`config.mk`:
```
export PLATFORM = ihp-sg13g2
export DESIGN_NAME = sdram_port_scheduler
export DESIGN_NICKNAME = d
export VERILOG_FILES = /design/src/rtl/sdram_port_scheduler.sv
export SDC_FILE = /design/constraint.sdc
export NUM_CORES = 1
export LEC_CHECK = 0
export ABC_AREA = 1
export BUFFER_PORTS_ARGS = -buffer_cell sg13g2_buf_4
export CAP_MARGIN = 20
export CORE_AREA = 20 20 257 260
export CTS_CLUSTER_DIAMETER = 50
export DETAILED_ROUTE_END_ITERATION = 16
export DIE_AREA = 0 0 277 280
export PLACE_DENSITY = 0.72
export SYNTH_ARGS = -nofsm -noshare
export SYNTH_HDL_FRONTEND = slang
export SYNTH_SLANG_ARGS = --single-unit
```
`constraint.sdc`:
```
create_clock -name CTRL_CLK -period 3.5 [get_ports CTRL_CLK]
set_input_delay 0.175 -clock CTRL_CLK [delete_from_list [all_inputs] [get_ports CTRL_CLK]]
set_output_delay 0.175 -clock CTRL_CLK [all_outputs]
set_load 0.02 [all_outputs]
```
`src/rtl/sdram_port_scheduler.sv`:
```
// Round-robin burst scheduler for the 4-port SDRAM controller.
// Ports 0/1 feed SDRAM writes, ports 2/3 drain SDRAM reads. One eligible
// port is chosen per burst and its address/length/direction are presented
// to the command sequencer. The port's address pointer advances, with
// wrap-around, once the burst completes.
module sdram_port_scheduler #(
    parameter int ASIZE = 23,
    parameter int LSIZE = 10,
    parameter int USIZE = 16
) (
    input  logic               CTRL_CLK,
    input  logic               RESET,
    input  logic [3:0]         PORT_LOAD,
    input  logic [4*ASIZE-1:0] PORT_BASE,
    input  logic [4*ASIZE-1:0] PORT_MAX,
    input  logic [4*LSIZE-1:0] PORT_LEN,
    input  logic [4*USIZE-1:0] PORT_LEVEL,
    output logic               REQ,
    output logic               REQ_WR,
    output logic [ASIZE-1:0]   REQ_ADDR,
    output logic [LSIZE-1:0]   REQ_LEN,
    output logic [3:0]         REQ_MASK,
    input  logic               ACK,
    input  logic               DONE,
    output logic               IDLE
);

    typedef enum logic [1:0] {S_IDLE, S_REQ, S_BURST, S_UPD} state_t;

    state_t           state;
    logic [1:0]       rr_ptr;
    logic [1:0]       act;
    logic             load_hit;

    // Pointers are held as offsets from BASE, so reset and reload are a
    // plain clear and the current pointer is BASE + offset.
    logic [ASIZE-1:0] ofs    [4];
    logic [ASIZE-1:0] base_w [4];
    logic [ASIZE-1:0] max_w  [4];
    logic [ASIZE-1:0] ptr_w  [4];
    logic [LSIZE-1:0] len_w  [4];
    logic [USIZE-1:0] lvl_w  [4];
    logic [3:0]       elig;
    logic             found;
    logic [1:0]       win;

    // Offset of the next burst: advance by LEN while a full burst still
    // fits below MAX, otherwise wrap back to BASE (offset 0).
    function automatic logic [ASIZE-1:0] next_ofs(
        input logic [ASIZE-1:0] b,
        input logic [ASIZE-1:0] m,
        input logic [ASIZE-1:0] o,
        input logic [LSIZE-1:0] l
    );
        logic [ASIZE:0] ptr_x;
        logic [ASIZE:0] len_x;
        logic [ASIZE:0] lim_x;
        ptr_x = {1'b0, b} + {1'b0, o};
        len_x = (ASIZE + 1)'(l);
        if ({1'b0, m} < len_x) begin
            return '0;
        end
        lim_x = {1'b0, m} - len_x;
        if (ptr_x < lim_x) begin
            return o + ASIZE'(l);
        end
        return '0;
    endfunction

    // Unpack per-port fields and evaluate which ports could take a burst now.
    always_comb begin
        elig = '0;
        for (int i = 0; i < 4; i++) begin
            base_w[i] = PORT_BASE[i*ASIZE +: ASIZE];
            max_w[i]  = PORT_MAX[i*ASIZE +: ASIZE];
            len_w[i]  = PORT_LEN[i*LSIZE +: LSIZE];
            lvl_w[i]  = PORT_LEVEL[i*USIZE +: USIZE];
            ptr_w[i]  = base_w[i] + ofs[i];
            if (len_w[i] != '0 && !PORT_LOAD[i]) begin
                if (i < 2) begin
                    elig[i] = (lvl_w[i] >= USIZE'(len_w[i]));
                end else begin
                    elig[i] = (lvl_w[i] < USIZE'(len_w[i]));
                end
            end
        end
    end

    // Round-robin search starting at rr_ptr; first eligible port wins.
    always_comb begin
        found = 1'b0;
        win   = rr_ptr;
        for (int k = 0; k < 4; k++) begin
            if (!found && elig[rr_ptr + 2'(k)]) begin
                found = 1'b1;
                win   = rr_ptr + 2'(k);
            end
        end
    end

    // Scheduler FSM, registered request outputs and per-port pointers.
    always_ff @(posedge CTRL_CLK or posedge RESET) begin
        if (RESET) begin
            state    <= S_IDLE;
            rr_ptr   <= '0;
            act      <= '0;
            load_hit <= 1'b0;
            REQ      <= 1'b0;
            REQ_WR   <= 1'b0;
            REQ_ADDR <= '0;
            REQ_LEN  <= '0;
            REQ_MASK <= '0;
            for (int i = 0; i < 4; i++) begin
                ofs[i] <= '0;
            end
        end else begin
            case (state)
                S_IDLE: begin
                    load_hit <= 1'b0;
                    if (PORT_LOAD == 4'b0000 && found) begin
                        state    <= S_REQ;
                        act      <= win;
                        rr_ptr   <= win + 2'd1;
                        REQ      <= 1'b1;
                        REQ_WR   <= ~win[1];
                        REQ_ADDR <= ptr_w[win];
                        REQ_LEN  <= len_w[win];
                        REQ_MASK <= 4'b0001 << win;
                    end
                end
                S_REQ: begin
                    if (ACK) begin
                        REQ   <= 1'b0;
                        state <= S_BURST;
                    end
                end
                S_BURST: begin
                    if (DONE) begin
                        state <= S_UPD;
                    end
                end
                S_UPD: begin
                    if (!load_hit && !PORT_LOAD[act]) begin
                        ofs[act] <= next_ofs(base_w[act], max_w[act], ofs[act], len_w[act]);
                    end
                    REQ_MASK <= '0;
                    state    <= S_IDLE;
                end
                default: begin
                    state <= S_IDLE;
                end
            endcase
            // A reload of the active port during its burst pins it at BASE.
            if (state != S_IDLE && PORT_LOAD[act]) begin
                load_hit <= 1'b1;
            end
            for (int i = 0; i < 4; i++) begin
                if (PORT_LOAD[i]) begin
                    ofs[i] <= '0;
                end
            end
        end
    end

    assign IDLE = (state == S_IDLE);

endmodule
```
======== Yosys cells after proc, flatten, opt, wreduce, memory -nomap -nowiden ========
Index checks and enable logic that the tools add are counted.
W data, S select, Z words.
word-level totals
  register bits ........................... 138
  input bits .............................. 296
  output and inout bits ................... 40
  logic and storage cells ................. 166
operators by class
  $add $sub $neg .......................... 11
  magnitude comparators ................... 14
  equal/unequal tests ..................... 6
  shift-type cells ........................ 1
  mux-type cells .......................... 72
  bitwise logic cells ..................... 3
  reductions and logical operators ........ 46
operator list
  operator              count
  $mux W23              19
  $bmux W23 S2          4
  $mux W92              2
  $add A23 B23 Y23      4
  $bwmux W92            1
  $demux W23 S2         1
  $bmux W10 S2          2
  $mux W10              4
  $reduce_bool A10 Y1   4
  $ge A16 B10 Y1        2
  $lt A16 B10 Y1        2
  $add A23 B23 Y24      1
  $lt A24 B24 Y1        1
  $mux W1               24
  $reduce_bool A2 Y1    12
  $sub A23 B10 Y24      1
  $add A23 B10 Y23      1
  $lt A23 B10 Y1        1
  $lt A2 B3 Y1 const B  5
  $mux W2               6
  $reduce_and A2 Y1     6
  $logic_and A1 B1 Y1   11
  $bmux W1 S2           5
  $logic_not A1 Y1      9
  other kinds (18)      25

======== Longest topological paths before layout ========
  depth in word-level cells ............... 19
  gate-level depth with buffers ........... 42
  depth with buffers taken out ............ 39

======== Worst setup path after synthesis ========
Ideal clock, no wire load.
  path type ............................... reg-to-reg
  start ................................... register act[0]
  end ..................................... register ofs[68] (netlist bit)
  setup time .............................. 0.118 ns
  data arrival time ....................... 2.780 ns
  path slack .............................. 0.602 ns
  stages on the path, launching flop included .. 40
  buffers on the path ..................... 5
  path through ............................ dfrbpq_1 > buf_16 > buf_16 > nand2_1 > buf_4 > o21ai_1 > nor2_1 > inv_2 > nand2_2 > a21oi_2 > nand2_2 > nand3_1 > nand2_2 > nand2_2 > nand2_2 > nand3_1 > nand2_2 > nand2_2 > (+4 left out) > nand2_2 > nor2b_2 > nand2_2 > inv_2 > nand3_1 > nor2_2 > nand2_2 > nor2_2 > inv_2 > nand2_2 > nand3_1 > nand3_1 > nor2b_1 > nor2b_2 > buf_16 > buf_16 > nand3_1 > nand2_2
on the way
  word-level cells in the longest chain between the ends .. 18
  elaborated cells on any way between the ends .. 45
ends and longest elaborated chain
  element                                                                   RTL line  source
  start: declaration                                                        32        logic [1:0] act;
  start signal: assignment                                                  122       act <= win;
  $not A2 Y3 (implied by the code)                                          144       ofs[act] <= next_ofs(base_w[act], max_w[act], ofs[act], len_w[act]);
  $bmux W23 S2 or $bmux W10 S2 (tied branches)                              144
  $mux W23 (implied by the code) or $mux W10 (tied branches) (2 in series)  144
  $add A23 B23 Y24 or $sub A23 B10 Y24 (tied branches)                      58, 63
  $lt A24 B24 Y1                                                            64        if (ptr_x < lim_x) begin
  $mux W1                                                                   64
  $mux W1                                                                   63        lim_x = {1'b0, m} - len_x;
  $mux W1                                                                   143       if (!load_hit && !PORT_LOAD[act]) begin
  $mux W1                                                                   117       case (state)
  $mux W23                                                                  67        return '0;
  $mux W23                                                                  63
  $mux W23                                                                  143
  $mux W23                                                                  117
  $bwmux W92                                                                144
  $mux W92                                                                  143
  $mux W92                                                                  117
  $mux W23                                                                  158       if (PORT_LOAD[i]) begin
  end signal: indexed assignment                                            144
  end: declaration                                                          37        logic [ASIZE-1:0] ofs [4];
Several ways; a longest one is shown, not always the timed one. The select of a mux whose other input is x is not followed.
A chain may end at the register's enable or synchronous reset.

======== Final worst setup path ========
  start ................................... register act[1]
  end ..................................... register ofs[83] (netlist bit)
The elaborated chain is that of the path after synthesis.

==> impl_metrics.ini <==
[pwr]
power_frac_comb_pct = 60.6
p_clk_share_pct = 16.9
p_seq_share_pct = 22.6
p_leak_uw = 1.53
power_density_mw_per_mm2 = 348
sw_frac_of_total_pct = 43.2
p_int_uw = 6800
irDropWorstVdd_mv = 10.0
p_switching_uw = 5160

[min_path]
hold_class = in -> reg
min_from = PORT_LEN[4]
worstHoldEndpoint = REQ_LEN[4]$_DFFE_PP0P_
hold_depth = 3

[cts]
cts_buffers = 49
clockRootBuffer = buf_8
ctsHtreeMaxLevel = 5
cts_tree = built
cts.clk_slew.worst_paths_ns = 0.03
clkLatencyLatePin_ns = 0.39
cts.sinks = 138
cts.path.max_buffers = 3

[run]
drv_cap = 0

[final_layout]
final_common_cell = nand2_1
fin_nets = 3248
final_cell_mix = nand2_1 (674), buf_4 (341), inv_1 (252)
drive_gt1_share_pct = 18.5
area_growth_pct = 24.5
fill_cells = 3189
antennaDiodeCount = 0

[timing]
setup_violations = 0
rsz0062_at_grt = yes
slew_headroom_pct = 78.9
min_period_ns = 3.40
drv_fanout = 1
hold_viol_final = 0
finalSetupTns_ns = 0
report.final.slew_viol_count = 0
clock.fmax_mhz = 294
fin_skew_ns = 0.0259
period_share_pct = 97.1
worst_pin_slew_ns = 0.529
setup_slack_ns = 0.100

[logic_synthesis]
syn_area_mm2 = 0.0276
synth_area_per_cell_um2 = 11.1
yosysWarningCount = 1
synthSimpleGateAreaFrac_pct = 41.3
synthDistinctLibCells = 37
synth_nets = 2777
synth_comb_area_leader = simple AND/OR/NAND/NOR gates
synth_compound_area_share_pct = 14.9
ys_ff_latch = 138
synth_ff_type = dfrbpq_1
synthXorXnorAreaFrac_pct = 6.52
seq_area_frac_synth_pct = 24.5
muxShareOfSynthArea_pct = 0
netlist_instances = 2481

[floorplan]
core_mm2 = 0.0555
dieArea_mm2 = 0.0776
die_h_um = 280
die_x_um = 277
tap_cells = 0
io_pins = 336
rows = 62
start_util_pct = 49.8

[global_routing]
grt_pass1_wl_um = 127000
grt_max_degree = 17
grt_pass1_vias = 17200
grt.total_usage_pct = 14.3
overflow = 0
antenna_found_initial = 0

[route]
dr.pass1.iters = 5
routedLengthmetal2_um = 43100
vias_per_cell = 6.29
metal3_length_um = 38200
ant_nets = 0
routed.top_layer = Metal5
drc = 0
detail_route.wl_per_cell_um = 30.0
wl_metal4_um = 7270
routed_wl_um = 88800
dr.first_iter.drc_count = 1352
routed-via-count = 18600

[outcome]
run_status = finished, violations left
violations = max-fanout violations

[placement]
portBuffers = 335
place_ws_ns = -0.113
hpwl_um = 74900
globalplace.congestion = 0.588

[setup_path]
reg2reg_to = ofs[83]$_DFFE_PP0P_
cpMostUsedCell = nand2_2
r2r_setup_slack_ns = 0.10
path_class = reg -> reg
reg2reg_from = act[1]$_DFFE_PP0P_
cp.arrival_ns = 3.67
end_kind = flop
required_ns = 3.77
r2r_cells = 40
max_stage_delay_ns = 0.24
critPathBufInv = 10
cp_max_fo = 8
cp-start-kind = flop
cp_top_family = simple AND/OR/NAND/NOR gates
crit_path_top_delay_cell = dfrbpq_2
-- state kept, by name (all words and copies together) (netlist names) --
signal / flops
REQ_WR: 1
ofs: 92
act: 2
state: 2
REQ_MASK: 4
REQ_LEN: 10
rr_ptr: 2
REQ_ADDR: 23
load_hit: 1
REQ: 1
-- synthesized netlist by cell type (all sizes together) (52+ instances only) --
| cell | number | area (um^2) |
|---|---|---|
| nand2 | 733 | 5450 |
| inv | 250 | 1380 |
| nand3 | 212 | 1920 |
| nor2 | 192 | 1430 |
| buf | 158 | 2050 |
| a22oi | 139 | 1510 |
| dfrbpq | 138 | 6760 |
| o21ai | 111 | 1010 |
| a21oi | 107 | 987 |
| nand2b | 89 | 807 |
| xnor2 | 72 | 1050 |
| xor2 | 52 | 755 |
-- worst max path at each step --
stage                        from                  end  slack [ns]  cells after the start
3_3_place_gp   act[0]$_DFFE_PP0P_  ofs[91]$_DFFE_PP0P_        0.05                     35
3_5_place_dp   act[1]$_DFFE_PP0P_  ofs[34]$_DFFE_PP0P_       -0.11                     37
4_1_cts        act[1]$_DFFE_PP0P_  ofs[34]$_DFFE_PP0P_        0.01                     39
5_1_grt        act[0]$_DFFE_PP0P_  ofs[43]$_DFFE_PP0P_       -0.12                     40
2_1_floorplan  act[0]$_DFFE_PP0P_  ofs[68]$_DFFE_PP0P_        0.60                     39
6_report       act[1]$_DFFE_PP0P_  ofs[83]$_DFFE_PP0P_        0.10                     40
-- logic make-up after synthesis --
group           after synthesis
compound gates              400
xor+xnor                    124
buf+inv                     416
flops                       138
simple gates               1403
-- repair_timing --
item | in CTS | in global routing
hold endpoints to repair | 1 | 0
setup buffers | 4 | 68
endpoints found under the setup margin | 70 | 94
gates resized for setup | 7 | 72
hold buffers | 1 | 0
cloned | 0 | 0
pin swaps | 3 | 46
-- cell type report --
type,count,area (um^2),share of cell area (%)
multi-input combinational,1927,17400,50.8
clock inverter,10,54.4,0.158
timing repair buffer,586,7220,21.0
inverter,250,1390,4.03
sequential,138,6760,19.7
clock buffer,49,1500,4.38
-- routing by layer --
metal	global-route usage [%]	vias up
Metal3	22.8	1030
Metal1	-	9076
Metal4	0.999	32
Metal2	35.0	8471
Metal5	0	-
-- power groups by stage --
| stage | Combinational (uW) | Clock (uW) | Sequential, uW |
|---|---|---|---|
| after floorplan | 4590 | 0 | 2780 |
| after global placement | 6460 | 0 | 2700 |
| after detailed placement | 6580 | 0 | 2710 |
| after CTS | 6630 | 2010 | 2690 |
| after global routing | 7870 | 2100 | 2720 |
| final | 7240 | 2020 | 2700 |
-- stage by stage --
step	std cells	utilization (%)	total power, uW	instance area (um^2)	hold WS [ns]
finish	2960	62.0	12000	34400	0.0443
global route	2960	62.0	12700	34400	0.0149
CTS	2892	60.4	11300	33500	0.0241
detailed placement	2828	57.4	9280	31900	0.284
global placement	2828	57.4	9160	31900	0.282
floorplan	2481	-	7370	27600	0.282
-- worst reg2reg max path, delay by kind of cell (launching register included) --
| family | cells | stage delay (ns) |
|---|---|---|
| compound gates | 2 | 0.16 |
| xor+xnor | 1 | 0.13 |
| buf+inv | 10 | 0.78 |
| flops | 1 | 0.24 |
| simple gates | 27 | 1.99 |
Power figures use the tool's default switching activity.
